`src/rtl/calculadora_sincrona_multi_if.sv`:
```
// Command/result bundle of the multi-accumulator calculator.
// The input stage drives the command side (master); the calculator answers (slave).
interface calculadora_sincrona_multi_if #(
  parameter int WIDTH   = 8,
  parameter int NUM_ACC = 4
);
  localparam int SEL_W = $clog2(NUM_ACC);

  logic [WIDTH-1:0] entrada;
  logic [3:0]       codigo;
  logic [SEL_W-1:0] sel_acc;
  logic             op_valid;
  logic             op_ready;
  logic [WIDTH-1:0] saida;
  logic             saida_valid;
  logic             ovf;
  logic             zero;
  logic             err;

  modport master (
    output entrada, codigo, sel_acc, op_valid,
    input  op_ready, saida, saida_valid, ovf, zero, err
  );

  modport slave (
    input  entrada, codigo, sel_acc, op_valid,
    output op_ready, saida, saida_valid, ovf, zero, err
  );
endinterface

```
`src/rtl/calculadora_sincrona_multi.sv`:
```
// Synchronous calculator with a bank of NUM_ACC accumulators, wrap/saturate
// arithmetic and a WIDTH-cycle shift-add multiplier behind a valid/ready handshake.
module calculadora_sincrona_multi #(
  parameter int WIDTH    = 8,
  parameter int NUM_ACC  = 4,
  parameter bit SATURATE = 1'b0
) (
  input  logic clk,
  input  logic rst,
  calculadora_sincrona_multi_if.slave bus
);
  localparam int SEL_W = $clog2(NUM_ACC);
  localparam int CNT_W = $clog2(WIDTH) + 1;

  localparam logic [3:0] OP_SHOW_IN  = 4'd0;
  localparam logic [3:0] OP_ADD      = 4'd1;
  localparam logic [3:0] OP_SUB      = 4'd2;
  localparam logic [3:0] OP_SHOW_ACC = 4'd3;
  localparam logic [3:0] OP_CLEAR    = 4'd4;
  localparam logic [3:0] OP_LOAD     = 4'd5;
  localparam logic [3:0] OP_MUL      = 4'd6;
  localparam logic [3:0] OP_NOP      = 4'd7;

  typedef enum logic {S_IDLE, S_MUL} state_t;

  state_t             r_state, w_state_next;
  logic [WIDTH-1:0]   r_acc [NUM_ACC];
  logic [WIDTH-1:0]   r_saida;
  logic               r_saida_valid, r_ovf, r_zero, r_err;
  logic [SEL_W-1:0]   r_mul_sel;
  logic [2*WIDTH-1:0] r_mcand, r_prod;
  logic [WIDTH-1:0]   r_mplier;
  logic [CNT_W-1:0]   r_cnt;

  logic               w_accept, w_mul_last, w_mul_ovf;
  logic [WIDTH-1:0]   w_acc_cur;
  logic [WIDTH:0]     w_sum, w_diff;
  logic [2*WIDTH-1:0] w_prod_step;
  logic               w_wr_en, w_flag_upd, w_ovf_next, w_done, w_err_next, w_saida_upd;
  logic [SEL_W-1:0]   w_wr_sel;
  logic [WIDTH-1:0]   w_wr_data, w_saida_next;

  assign w_accept    = (r_state == S_IDLE) && bus.op_valid;
  assign w_acc_cur   = r_acc[bus.sel_acc];
  assign w_sum       = {1'b0, w_acc_cur} + {1'b0, bus.entrada};
  assign w_diff      = {1'b0, w_acc_cur} - {1'b0, bus.entrada};
  assign w_prod_step = r_prod + (r_mplier[0] ? r_mcand : '0);
  assign w_mul_last  = (r_state == S_MUL) && (r_cnt == CNT_W'(WIDTH - 1));
  // The last step's partial sum is the full product, so overflow is judged on it.
  assign w_mul_ovf   = |w_prod_step[2*WIDTH-1:WIDTH];

  // FSM next state: only MUL leaves IDLE; MUL returns after its last step.
  always_comb begin
    w_state_next = r_state;
    case (r_state)
      S_IDLE: if (w_accept && bus.codigo == OP_MUL) w_state_next = S_MUL;
      S_MUL:  if (w_mul_last) w_state_next = S_IDLE;
      default: w_state_next = S_IDLE;
    endcase
  end

  // Decode of the accepted command (or MUL completion) into write-back, flags and display.
  always_comb begin
    w_wr_en      = 1'b0;
    w_wr_sel     = bus.sel_acc;
    w_wr_data    = '0;
    w_flag_upd   = 1'b0;
    w_ovf_next   = r_ovf;
    w_saida_upd  = 1'b0;
    w_saida_next = r_saida;
    w_done       = 1'b0;
    w_err_next   = 1'b0;
    if (w_accept) begin
      w_done = (bus.codigo != OP_MUL);
      case (bus.codigo)
        OP_SHOW_IN: begin
          w_saida_upd  = 1'b1;
          w_saida_next = bus.entrada;
        end
        OP_ADD: begin
          w_wr_en     = 1'b1;
          w_wr_data   = (SATURATE && w_sum[WIDTH]) ? {WIDTH{1'b1}} : w_sum[WIDTH-1:0];
          w_flag_upd  = 1'b1;
          w_ovf_next  = w_sum[WIDTH];
          w_saida_upd = 1'b1;
        end
        OP_SUB: begin
          w_wr_en     = 1'b1;
          w_wr_data   = (SATURATE && w_diff[WIDTH]) ? '0 : w_diff[WIDTH-1:0];
          w_flag_upd  = 1'b1;
          w_ovf_next  = w_diff[WIDTH];
          w_saida_upd = 1'b1;
        end
        OP_SHOW_ACC: begin
          w_saida_upd  = 1'b1;
          w_saida_next = w_acc_cur;
        end
        OP_CLEAR: begin
          w_wr_en     = 1'b1;
          w_saida_upd = 1'b1;
        end
        OP_LOAD: begin
          w_wr_en     = 1'b1;
          w_wr_data   = bus.entrada;
          w_saida_upd = 1'b1;
        end
        OP_MUL, OP_NOP: ;
        default: w_err_next = 1'b1;
      endcase
      // Ops that clear the display all write zero to it.
      if (w_saida_upd && bus.codigo != OP_SHOW_IN && bus.codigo != OP_SHOW_ACC)
        w_saida_next = '0;
    end else if (w_mul_last) begin
      w_wr_en      = 1'b1;
      w_wr_sel     = r_mul_sel;
      w_wr_data    = (SATURATE && w_mul_ovf) ? {WIDTH{1'b1}} : w_prod_step[WIDTH-1:0];
      w_flag_upd   = 1'b1;
      w_ovf_next   = w_mul_ovf;
      w_saida_upd  = 1'b1;
      w_saida_next = '0;
      w_done       = 1'b1;
    end
  end

  // FSM state register.
  always_ff @(posedge clk or negedge rst) begin
    if (!rst) r_state <= S_IDLE;
    else      r_state <= w_state_next;
  end

  // Accumulator bank: at most one entry written per cycle.
  always_ff @(posedge clk or negedge rst) begin
    if (!rst) begin
      for (int i = 0; i < NUM_ACC; i++) r_acc[i] <= '0;
    end else if (w_wr_en) begin
      r_acc[w_wr_sel] <= w_wr_data;
    end
  end

  // Shift-add multiplier: operands captured on accept, one multiplier bit per cycle.
  always_ff @(posedge clk or negedge rst) begin
    if (!rst) begin
      r_mul_sel <= '0;
      r_mcand   <= '0;
      r_mplier  <= '0;
      r_prod    <= '0;
      r_cnt     <= '0;
    end else if (w_accept && bus.codigo == OP_MUL) begin
      r_mul_sel <= bus.sel_acc;
      r_mcand   <= {{WIDTH{1'b0}}, w_acc_cur};
      r_mplier  <= bus.entrada;
      r_prod    <= '0;
      r_cnt     <= '0;
    end else if (r_state == S_MUL) begin
      r_prod   <= w_prod_step;
      r_mcand  <= r_mcand << 1;
      r_mplier <= r_mplier >> 1;
      r_cnt    <= r_cnt + 1'b1;
    end
  end

  // Registered display, completion/error pulses and sticky arithmetic flags.
  always_ff @(posedge clk or negedge rst) begin
    if (!rst) begin
      r_saida       <= '0;
      r_saida_valid <= 1'b0;
      r_ovf         <= 1'b0;
      r_zero        <= 1'b0;
      r_err         <= 1'b0;
    end else begin
      r_saida_valid <= w_done;
      r_err         <= w_err_next;
      if (w_saida_upd) r_saida <= w_saida_next;
      if (w_flag_upd) begin
        r_ovf  <= w_ovf_next;
        r_zero <= (w_wr_data == '0);
      end
    end
  end

  assign bus.op_ready    = (r_state == S_IDLE) && rst;
  assign bus.saida       = r_saida;
  assign bus.saida_valid = r_saida_valid;
  assign bus.ovf         = r_ovf;
  assign bus.zero        = r_zero;
  assign bus.err         = r_err;
endmodule

```
`src/flat_wrapper.sv`:
```
// flat-port wrapper written by rule: the top's interface ports become plain ports
module calculadora_sincrona_multi_flat 
#(
  parameter int WIDTH    = 8,
  parameter int NUM_ACC  = 4,
  parameter bit SATURATE = 1'b0
)
  (clk, rst, bus_entrada, bus_codigo, bus_sel_acc, bus_op_valid, bus_op_ready, bus_saida, bus_saida_valid, bus_ovf, bus_zero, bus_err);
  calculadora_sincrona_multi_if #(.WIDTH(WIDTH), .NUM_ACC(NUM_ACC)) bus_i ();
  input  logic clk;
  input  logic rst;
  input wire logic [$bits(bus_i.entrada)-1:0] bus_entrada;
  input wire logic [$bits(bus_i.codigo)-1:0] bus_codigo;
  input wire logic [$bits(bus_i.sel_acc)-1:0] bus_sel_acc;
  input wire logic [$bits(bus_i.op_valid)-1:0] bus_op_valid;
  output wire logic [$bits(bus_i.op_ready)-1:0] bus_op_ready;
  output wire logic [$bits(bus_i.saida)-1:0] bus_saida;
  output wire logic [$bits(bus_i.saida_valid)-1:0] bus_saida_valid;
  output wire logic [$bits(bus_i.ovf)-1:0] bus_ovf;
  output wire logic [$bits(bus_i.zero)-1:0] bus_zero;
  output wire logic [$bits(bus_i.err)-1:0] bus_err;
  assign bus_i.entrada = bus_entrada;
  assign bus_i.codigo = bus_codigo;
  assign bus_i.sel_acc = bus_sel_acc;
  assign bus_i.op_valid = bus_op_valid;
  assign bus_op_ready = bus_i.op_ready;
  assign bus_saida = bus_i.saida;
  assign bus_saida_valid = bus_i.saida_valid;
  assign bus_ovf = bus_i.ovf;
  assign bus_zero = bus_i.zero;
  assign bus_err = bus_i.err;
  calculadora_sincrona_multi #(.WIDTH(WIDTH), .NUM_ACC(NUM_ACC), .SATURATE(SATURATE)) u_core (.clk(clk), .rst(rst), .bus(bus_i));
endmodule
```
`config.mk`:
```
export PLATFORM = asap7
export DESIGN_NAME = calculadora_sincrona_multi_flat
export DESIGN_NICKNAME = d
export VERILOG_FILES = /design/src/rtl/calculadora_sincrona_multi_if.sv /design/src/rtl/calculadora_sincrona_multi.sv /design/src/flat_wrapper.sv
export SDC_FILE = /design/constraint.sdc
export NUM_CORES = 1
export LEC_CHECK = 0
export BUFFER_PORTS_ARGS = -buffer_cell BUFx4_ASAP7_75t_R
export CORE_UTILIZATION = 49
export CORNER = TC
export CTS_CLUSTER_DIAMETER = 8
export DETAILED_ROUTE_END_ITERATION = 10
export PLACE_DENSITY_LB_ADDON = 0.15
export SLEW_MARGIN = 20
export SYNTH_ARGS = -nofsm -noshare
export SYNTH_HDL_FRONTEND = slang
export SYNTH_SLANG_ARGS = --single-unit
export TNS_END_PERCENT = 30
```
`constraint.sdc`:
```
# times in ps, capacitances in fF
create_clock -name clk -period 821 [get_ports clk]
set_input_delay 82.1 -clock clk [delete_from_list [all_inputs] [get_ports clk]]
set_output_delay 82.1 -clock clk [all_outputs]
set_load 0.5 [all_outputs]
```
Yosys cells after proc, flatten, opt, wreduce, memory -nomap -nowiden. Index checks and enable logic that the tools add are counted.

Mux-type cells: 41. $lt $le $gt $ge: 3. Equal/unequal tests: 12. Reduce and logical (&&, ||, !) cells: 19. $add $sub $neg: 4. Bitwise gates (word level): 3.

Operator list (number): $mux 16 (5); $mux 8 (10); $bwmux 32 (1); $pmux 8 s3 (1); $eq 4x3->1 const B (5); $add 16x16->16 (1); $bmux 8 s2 (1); $demux 8 s2 (1); $pmux 8 s2 (1); $reduce_or 8->1 (2); $mux 1 (15); $add 8x8->9 (1); $sub 8x8->9 (1); $eq 4x2->1 const B (2); $logic_not 8->1 (1); $mux 4 (2); $logic_and 1x1->1 (7); $ge 3x3->1 const B (2); $not 2->3 (2); $reduce_and 3->1 (2); $reduce_or 6->1 (1); $add 4x1->4 const B (1); $eq 4x1->1 const B (1); $logic_not 4->1 (1); 12 further kinds (15).

Word-level logic and storage cells: 97. Output and inout bits: 13. Register bits after elaboration: 91. Input bits: 17.

Logic depth before layout (Yosys ltp). Gate-level depths: netlist of the first run.

Depth after elaboration: 10. Depth in mapped cells: 15. Depth with buffers taken out: 14.

Worst setup path after synthesis of the first run. No wires, ideal clock.

Path type: input port to flip-flop. From: input port bus_sel_acc[0]. To: register u_core.r_zero (netlist: u_core.bus.zero). Stages on the path: 15. Data arrival time: 477.0 ps. Slack: 325.0 ps. Library setup time: 19.0 ps. Path buffers: 2. Required time: 802.0 ps. Cells stage by stage: BUFx6f > INVx3 > BUFx6f > AO211x2 > NAND2x1 > FAx1 > INVx1 > FAx1 > INVx1 > AND3x1 > OA31x2 > OA222x2 > AND4x1 > AND5x1 > AO31x2.

Longest elaborated chain between the ends: 8. Elaborated cells on any way between the ends: 9. Those cells by class: add/sub (2); mux (5); bitwise (1); reduce/logical (1).

Ends and longest elaborated chain: start, declared (RTL line flat_wrapper.sv:14) `input wire logic [$bits(bus_i.sel_acc)-1:0] bus_sel_acc;`; $not 2->3 (not written as such) * (RTL line calculadora_sincrona_multi.sv:44) `assign w_acc_cur = r_acc[bus.sel_acc];`; $bmux 8 s2 * (RTL line calculadora_sincrona_multi.sv:44); $mux 8 (not written as such) * (2 in series) (RTL line calculadora_sincrona_multi.sv:44); $sub 8x8->9 or $add 8x8->9 (tied branches) (RTL line calculadora_sincrona_multi.sv:46, calculadora_sincrona_multi.sv:45); $pmux 8 s3 * (RTL line calculadora_sincrona_multi.sv:75) `case (bus.codigo)`; $mux 8 * (RTL line calculadora_sincrona_multi.sv:73) `if (w_accept) begin`; $logic_not 8->1 * (RTL line calculadora_sincrona_multi.sv:176) `r_zero <= (w_wr_data == '0);`; end signal, assigned (RTL line calculadora_sincrona_multi.sv:176); end, declared (RTL line calculadora_sincrona_multi.sv:29) `logic r_saida_valid, r_ovf, r_zero, r_err;`.

Every way passes the cells marked *; elsewhere a longest branch is shown, timed or not. The select of a mux whose other input is x is not followed. A chain may end at the register's enable or synchronous reset.

Worst setup path after layout of the first run.
From: input port bus_sel_acc[1]. To: register u_core.r_zero (netlist: u_core.bus.zero).

Same word-level chain as after synthesis.

==> impl_metrics.yaml, run 1 <==
status:
  status: "finished clean"
placement:
  dp_hpwl_mm: 1.75
  place_area_sq_um: 114
  io_buffer_count: 29
  gp_congestion: 0.628
detailed_routing:
  vias: 7904
  remaining_drc_errors: 0
  vias_per_cell: 7.92
  finalWirelength_mm: 2.36
  wl_m3_mm: 1.14
  first_pass_iters: 4
  wl_m4_microns: 212
  wire_per_inst_microns: 2.36
  drt-m2-wl_microns: 956
  highest_layer: "M5"
  drt_iter0_markers: 178
  ant_nets: 0
logic_synthesis:
  synth_seq_cells: 91
  ys.flop_type: "DFFASRHQNx1"
  yosysWarnings: 1
  ys_top_cells_by_area: "DFFASRHQNx1, NAND2x1, AO21x1"
  synth_cell_types: 48
  synth_top_area_share_pct: 31.9
  avgSynthCellArea_sq_um: 0.134
  synth_top_cell_by_area: "DFFASRHQNx1"
  synthCells: 809
  synth_commonest_cells: "DFFASRHQNx1, NAND2x1, INVx1"
  async_flop_share_pct: 100
  ys_seq_area_share_pct: 31.9
  yosysMostFrequentCell: "DFFASRHQNx1"
  post_synth_instance_area_sq_um: 108
sta:
  setup_viol: 0
  drv_slew: 0
  clock-skew-final_ps: 5.54
  max_freq_mhz: 1930
  max_slew_margin_pct: 48.5
  setup_tns_ps: 0
  worst_pin_slew_ps: 165
  min_period_ps: 519
  hold_viol_final: 0
  rsz0062_at_grt: "no"
  fin_crit_sh_pct: 63.2
cells_and_area:
  antenna_cells: 0
  final_core_util_pct: 53.7
  syn2layout_area_growth_pct: 7.10
  final_nets: 906
  drive_above_1_share_pct: 27.6
  fin_area_sq_um: 116
  fill_cells: 1152
worst_setup_path:
  end_kind: "flip-flop"
  rr_startpoint: "u_core.r_mplier[0]"
  r2r-end: "u_core.bus.ovf"
  ff2ff_setup_slack_ps: 318
  required_ps: 870
  setup.worst_path.class: "input port to flip-flop"
  reg2reg_depth: 11
  crit_fanout: 22
  cp-start-kind: "input port"
  arrival_ps: 568
floorplan:
  die_w_microns: 16.9
  rows: 54
  die-height_microns: 16.9
  ioPinCount: 30
  start_util_pct: 50.2
  core-area_sq_um: 216
  dieArea_sq_um: 284
global_route:
  grt_pass1_vias: 7031
  grt_max_degree: 67
  grt_use_total_pct: 10.1
  grt_pass1_wl_mm: 3.69
  grt_overflow: 0
clock_tree:
  insertion_delay_ps: 67
  cts.htree.levels: 3
  cts-root-buf: "BUFx4"
  ctsResizeCount: 0
  cts_sinks: 91
  cts_tree: "done"
  cts_buffers: 9
  clockBufferDepth: 2
  cts_setup_buffers: 0
  clkSlewWorstSetupHoldPaths_ps: 30
  cts_hold_buf: 0
pwr:
  leakage_nw: 78.8
  p_per_area_nw_per_um2: 6560
  p_total_w: 0.000761
  ir_worst_vdd_mv: 1.96
job:
  cap_viol_max_count: 0
hold_path:
  hp-class: "input port to async pin"
==> critical path: stages <==
cell and delay [ps]:
BUFx4 38, INVx2 55, AO211x2 48, NAND2x1 14, AND2x2 24, FAx1 31
INVx1 27, AND2x2 27, OA31x2 26, OAI21x1 20, XNOR2x2 38, AO222x2 45
AOI22x1 15, AND5x1 46, AO31x2 22
==> layout by cell type, fill, tap and decap left out, drive strengths merged, types with 5 or more instances in the layout <==
cell / count
OR4: 8
TIEHI: 91
AO211: 17
NOR2: 31
BUF: 46
AND4: 5
INV: 83
MAJ: 6
OAI22: 5
AO31: 6
AO221: 20
AOI21: 16
AO32: 24
OAI21: 26
AOI22: 5
OA211: 11
NAND2: 84
AND2: 44
AOI211: 11
AND3: 43
AO22: 5
XNOR2: 23
OR3: 31
XOR2: 11
OA31: 5
OA21: 42
AO21: 56
OR2: 20
DFFASRHQN: 91
==> routing by layer <==
metal | GRT usage [%] | vias up
M1 | - | 2905
M2 | 25.7 | 4505
M3 | 19.6 | 445
M4 | 1.76 | 49
M5 | 2.44 | 0
M6 | 0 | 0
M7 | 0 | -
==> state kept, by name, indices dropped and copies added (netlist names), 2 cells and up <==
name	cells
u_core.r_acc	32
u_core.r_prod	16
u_core.r_cnt	4
u_core.bus.saida	8
u_core.r_mcand	16
u_core.r_mplier	8
u_core.r_mul_sel	2
==> area by class of cell <==
class	count	area (sq um)	area share, %
flip-flops and latches	91	34.5	29.8
inverters	78	3.46	2.98
clock inverters	5	0.423	0.365
repair buffers	35	3.66	3.16
tie cells	91	3.98	3.43
well taps	108	3.15	2.72
multi-input cells	579	65.4	56.5
clock buffers	11	1.30	1.12
==> kinds of logic (layout without fill, tap and decap cells) <==
kind of cell    after synthesis  count (layout)  share of synthesized area [%]
simple gates                276             276                           23.1
flops                        91              91                           31.9
fa+ha+maj                    10              10                           1.48
buf+inv                     138             129                           7.61
other cells                   1              91                         0.0404
compound gates              259             259                           30.8
xor+xnor                     34              34                           5.05
==> how the worst max path moves through the flow <==
stage | start | endpoint | slack [ps] | cells past startpoint
2_1_floorplan | bus_sel_acc[0] | u_core.bus.zero | 325 | 15
3_3_place_gp | bus_sel_acc[1] | u_core.r_acc[31] | 247 | 15
3_5_place_dp | bus_sel_acc[1] | u_core.r_acc[31] | 237 | 15
4_1_cts | bus_sel_acc[1] | u_core.bus.zero | 308 | 15
5_1_grt | bus_sel_acc[1] | u_core.bus.zero | 284 | 15
6_report | bus_sel_acc[1] | u_core.bus.zero | 302 | 15
==> metrics by stage <==
step | hold slack (ps) | instances | setup slack, ps
6_report | 16.6 | 998 | 302
3_5_place_dp | 68.4 | 980 | 237
4_1_cts | 18.3 | 996 | 308
3_3_place_gp | 68.4 | 980 | 247
5_1_grt | 14.7 | 998 | 284
2_1_floorplan | 60.9 | 899 | 325
==> power by group <==
group / switching (W) / internal, W
clock: 0.0000485 / 0.0000319
combinational: 0.000206 / 0.000204
sequential: 0.0000670 / 0.000202
total: 0.000322 / 0.000439
(Power assumes the default switching activity.)
==> inputs of run 2 (changes only) <==
- clock period: 821 -> 430 ps (I/O delays scaled with it)
==> impl_metrics.yaml, run 2 (synthesis results as in run 1) <==
status:
  status: "finished with violations"
  violations: "setup timing"
cells_and_area:
  drive_above_1_share_pct: 33.7
  final_cell_mix: "DFFASRHQNx1, TIEHIx1, NAND2x1"
  antenna_cells: 0
  top_regs: "u_core.r_acc (32), u_core.r_mcand (16), u_core.r_prod (16)"
  fill_cells: 1146
  largest_reg_flops: 32
  regMostFlops: "u_core.r_acc"
  syn2layout_area_growth_pct: 13.7
  final_nets: 984
sta:
  rsz0062_at_grt: "yes"
  setup_tns_ps: -158
  max_slew_margin_pct: 48.7
  setup_slack_ps: -19.5
  worst_pin_slew_ps: 164
  hold_slack_ps: 5.60
  min_period_ps: 450
  hold_viol_final: 0
  drv_slew: 0
  max_freq_mhz: 2220
  fin_crit_sh_pct: 105
  setup_viol: 13
  clock-skew-final_ps: 5.56
detailed_routing:
  ant_nets: 0
  first_pass_iters: 4
  remaining_drc_errors: 0
  drt_iter0_markers: 209
  vias: 8245
  wire_per_inst_microns: 2.29
  vias_per_cell: 7.66
  finalWirelength_mm: 2.46
hold_path:
  hold_depth: 2
  min_to: "u_core.bus.err"
  hp-start: "bus_codigo[3]"
  hp-class: "input port to flip-flop"
floorplan:
  dieArea_sq_um: 284
  ioPinCount: 30
  die_w_microns: 16.9
  start_util_pct: 50.2
  core-area_sq_um: 216
  die-height_microns: 16.9
  rows: 54
clock_tree:
  clkSlewWorstSetupHoldPaths_ps: 29
  cts-root-buf: "BUFx4"
  cts_sinks: 91
  insertion_delay_ps: 69
  cts.htree.levels: 3
  clockBufferDepth: 2
  cts_tree: "done"
  cts_buffers: 9
worst_setup_path:
  startpoint: "u_core.r_acc[8]"
  cp_slowest_stage_delay_ps: 66
  reg2reg_depth: 14
  r2r-end: "u_core.bus.zero"
  required_ps: 483
  end_kind: "flip-flop"
  crit_buf_inv: 1
  worst_path_most_repeated_cell: "AND2x2"
  crit_fanout: 4
  rr_startpoint: "u_core.r_acc[8]"
  arrival_ps: 503
  ff2ff_setup_slack_ps: -20
  setup.worst_path.class: "flip-flop to flip-flop"
  cp-start-kind: "flip-flop"
  cp_slowest_cell: "DFFASRHQNx1"
  cp_cell_sequence: "AND2x2 > AO211x2 > NAND2x1 > AND2x2 > FAx1 > INVx1 > AND2x2 > OA31x2 > OAI21x1 > XNOR2x2 > AO222x2 > AOI22x1 > AND5x1 > AO31x2"
  critPathTopFamily: "compound AO/OA/AOI/OAI gates"
pwr:
  p_clk_share_pct: 9.5
  swShare_pct: 41.2
  p_seq_share_pct: 32.9
  ir_worst_vdd_mv: 3.55
  p_per_area_nw_per_um2: 12600
  comb_power_share_pct: 57.6
  p_total_w: 0.00155
  switching_power_w: 0.000636
  internal_power_w: 0.000909
  leakage_nw: 89.5
job:
  cap_viol_max_count: 0
global_route:
  grt_pass1_wl_mm: 3.90
  grt_max_degree: 54
  grt_use_total_pct: 10.7
  grt_pass1_vias: 7675
  grt_overflow: 0
placement:
  io_buffer_count: 29
  dp_hpwl_mm: 1.85
  gp_congestion: 0.617
## run 2: cell count changes in the layout (fill, tap and decap cells not counted), sizes merged
cell	before	now
BUF	46	124
## run 2: power groups by stage
stage,logic [W],clock network [W],registers (W)
3_5_place_dp,0.000882,0,0.000515
6_report,0.000890,0.000147,0.000509
4_1_cts,0.000886,0.000149,0.000509
5_1_grt,0.000927,0.000157,0.000518
3_3_place_gp,0.000871,0,0.000514
2_1_floorplan,0.000745,0,0.000475
## run 2: worst max path at each step
| stage | depth (start not counted) | end | slack (ps) |
|---|---|---|---|
| CTS | 14 | u_core.bus.zero | -20 |
| detailed placement | 15 | u_core.bus.zero | -31 |
| global placement | 15 | u_core.bus.zero | -28 |
| floorplan | 15 | u_core.bus.zero | -12 |
| global route | 14 | u_core.bus.zero | -35 |
| finish | 14 | u_core.bus.zero | -20 |
## run 2: metal layers
| layer | global-route usage, % | part of all wire, % | routed length, microns | vias up |
|---|---|---|---|---|
| M1 | - | - | - | 3061 |
| M2 | 26.5 | 39 | 955 | 4630 |
| M3 | 21.4 | 49 | 1200 | 516 |
| M4 | 1.90 | 11 | 260 | 38 |
| M5 | 2.08 | 1.7 | 42 | 0 |
| M6 | 0 | 0 | 0 | 0 |
| M7 | 0 | 0 | 0 | - |
## run 2: through the flow
step           setup slack [ps]  instances  utilization (%)  cell area, sq um
6_report                  -19.5       1076             57.0               123
2_1_floorplan             -11.7        899                -               113
3_5_place_dp              -31.1       1056             56.1               121
3_3_place_gp              -27.6       1056             56.1               121
4_1_cts                   -20.0       1074             56.9               123
5_1_grt                   -34.7       1076             57.0               123
## run 2: cell type report
class | instances | area (sq um) | share of cell area [%]
Clock buffer | 11 | 1.17 | 0.948
Clock inverter | 5 | 0.452 | 0.367
Inverter | 78 | 3.46 | 2.81
Multi-Input combinational cell | 579 | 65.6 | 53.3
Sequential cell | 91 | 34.5 | 28.0
Tap cell | 108 | 3.15 | 2.56
Tie cell | 91 | 3.98 | 3.24
Timing Repair Buffer | 113 | 10.7 | 8.74
## run 2: repair_timing
action / CTS / global route
setup buffers: 1 / 1
pin swaps: 19 / 10
setup endpoints to repair: 17 / 18
resized for setup: 0 / 0
cloned: 0 / 0
hold endpoints to repair: 38 / 3
hold buffers: 1 / 1
==> inputs of run 3 (changes only) <==
- SETUP_SLACK_MARGIN: not set -> 40.0
==> impl_metrics.yaml, run 3 (synthesis results as in run 1) <==
pwr:
  internal_power_w: 0.000915
  ir_worst_vdd_mv: 3.51
  leakage_nw: 89.9
  p_seq_share_pct: 32.3
  switching_power_w: 0.000640
  p_clk_share_pct: 9.9
  swShare_pct: 41.2
  p_per_area_nw_per_um2: 12600
  comb_power_share_pct: 57.7
sta:
  max_slew_margin_pct: 24.9
  worst_pin_slew_ps: 240
  hold_slack_ps: -0.827
  hold_viol_final: 1
  fin_crit_sh_pct: 105
  min_period_ps: 450
  setup_tns_ps: -81.2
  rsz0062_at_grt: "yes"
  max_freq_mhz: 2220
  setup_viol: 12
  setup_slack_ps: -19.7
  drv_slew: 0
  clock-skew-final_ps: 5.15
cells_and_area:
  regArea_sq_um: 34.5
  regMostFlops: "u_core.r_acc"
  largest_reg_flops: 32
  final_cell_mix: "DFFASRHQNx1, TIEHIx1, NAND2x1"
  final_core_util_pct: 57.0
  drive_above_1_share_pct: 33.8
  final_nets: 980
  multi_input_area_sq_um: 65.7
  syn2layout_area_growth_pct: 13.7
  fill_cells: 1172
  top_regs: "u_core.r_acc (32), u_core.r_mcand (16), u_core.r_prod (16)"
  antenna_cells: 0
status:
  status: "finished with violations"
  violations: "hold timing, setup timing"
clock_tree:
  cts-root-buf: "BUFx4"
  cts_tree: "done"
  insertion_delay_ps: 68
  cts_hold_buf: 0
  clkSlewWorstSetupHoldPaths_ps: 29
  cts.htree.levels: 3
  cts_buffers: 9
  cts_sinks: 91
  clockBufferDepth: 2
floorplan:
  core-area_sq_um: 216
  ioPinCount: 30
  die-height_microns: 16.9
  dieArea_sq_um: 284
  die_w_microns: 16.9
  rows: 54
  start_util_pct: 50.2
global_route:
  grt_overflow: 0
  grt_use_m2_pct: 27.1
  m3_usage_pct: 21.2
  grt_pass1_wl_mm: 3.90
  grt_use_total_pct: 10.7
  gr-max-usage-layer: "M2"
  grt_pass1_vias: 7447
  grt_max_degree: 92
  m4_usage_pct: 2.15
worst_setup_path:
  r2r-end: "u_core.bus.zero"
  startpoint: "u_core.r_acc[8]"
  critPathTopFamily: "simple AND/OR/NAND/NOR gates"
  cp-start-kind: "flip-flop"
  required_ps: 483
  path_depth: 14
  setup.worst_path.class: "flip-flop to flip-flop"
  ff2ff_setup_slack_ps: -20
  reg2reg_depth: 14
  cp_slowest_stage_delay_ps: 68
  crit_buf_inv: 2
  arrival_ps: 503
  rr_startpoint: "u_core.r_acc[8]"
  cp-endpoint: "u_core.bus.zero"
  end_kind: "flip-flop"
  cp_slowest_cell: "DFFASRHQNx1"
  cp_cell_sequence: "AND2x4 > AO211x2 > NAND2x1 > AND2x2 > FAx1 > INVx1 > FAx1 > INVx1 > AND3x1 > OA31x2 > OA222x2 > AND4x1 > AND5x1 > AO31x2"
  crit_fanout: 4
placement:
  dp_hpwl_mm: 1.83
  gp_congestion: 0.600
  io_buffer_count: 29
job:
  cap_viol_max_count: 0
detailed_routing:
  vias_per_cell: 7.74
  wire_per_inst_microns: 2.31
  first_pass_iters: 4
  vias: 8294
  finalWirelength_mm: 2.48
  remaining_drc_errors: 0
  ant_nets: 0
  drt_iter0_markers: 247
hold_path:
  hp-class: "input port to async pin"
==> run 3: worst reg2reg max path, delay by kind of cell, from the launching register on <==
kind	cells	stage delay (ps)
fa+ha+maj	2	43
flops	1	68
compound gates	4	109
simple gates	6	165
buf+inv	2	50
==> run 3: timing repair <==
item                       CTS  global route
setup buffers                1             0
pin swaps                   31            17
resized for setup            3             1
cloned                       0             0
setup endpoints to repair   27            29
==> run 3: cell type report <==
cell class	instances	share of cell area (%)
Inverter	78	2.82
Multi-Input combinational cell	579	53.4
Clock buffer	11	1.05
Tie cell	91	3.24
Clock inverter	5	0.344
Sequential cell	91	28.0
Tap cell	108	2.56
Timing Repair Buffer	109	8.52
==> run 3: power groups by stage <==
stage	Sequential (W)	Combinational, W	Clock [W]
detailed placement	0.000510	0.000888	0
finish	0.000503	0.000898	0.000155
global route	0.000510	0.000937	0.000163
CTS	0.000503	0.000895	0.000156
global placement	0.000508	0.000878	0
floorplan	0.000475	0.000745	0
==> run 3: metal layers <==
layer / up-vias / wire length [microns] / part of all wire (%)
M4: 35 / 255 / 10
M6: 0 / 0 / 0
M3: 513 / 1210 / 49
M7: - / 0 / 0
M5: 0 / 30 / 1.2
M1: 3051 / - / -
M2: 4695 / 984 / 40
==> run 3: per-stage QoR <==
| stage | instances | instance area (sq um) | total power (W) | worst slack, ps |
|---|---|---|---|---|
| 2_1_floorplan | 899 | 113 | 0.00122 | -10.7 |
| 3_3_place_gp | 1055 | 121 | 0.00139 | -29.5 |
| 3_5_place_dp | 1055 | 121 | 0.00140 | -35.0 |
| 4_1_cts | 1072 | 123 | 0.00155 | -20.7 |
| 5_1_grt | 1072 | 123 | 0.00161 | -33.4 |
| 6_report | 1072 | 123 | 0.00156 | -19.7 |
==> run 3: how the worst min path moves through the flow <==
stage                   startpoint             endpoint
2_1_floorplan                  rst       u_core.bus.err
6_report                       rst     u_core.r_acc[14]
4_1_cts               bus_op_valid       u_core.bus.err
3_3_place_gp   u_core.bus.saida[6]  u_core.bus.saida[6]
3_5_place_dp   u_core.bus.saida[7]  u_core.bus.saida[7]
5_1_grt               bus_op_valid       u_core.bus.err
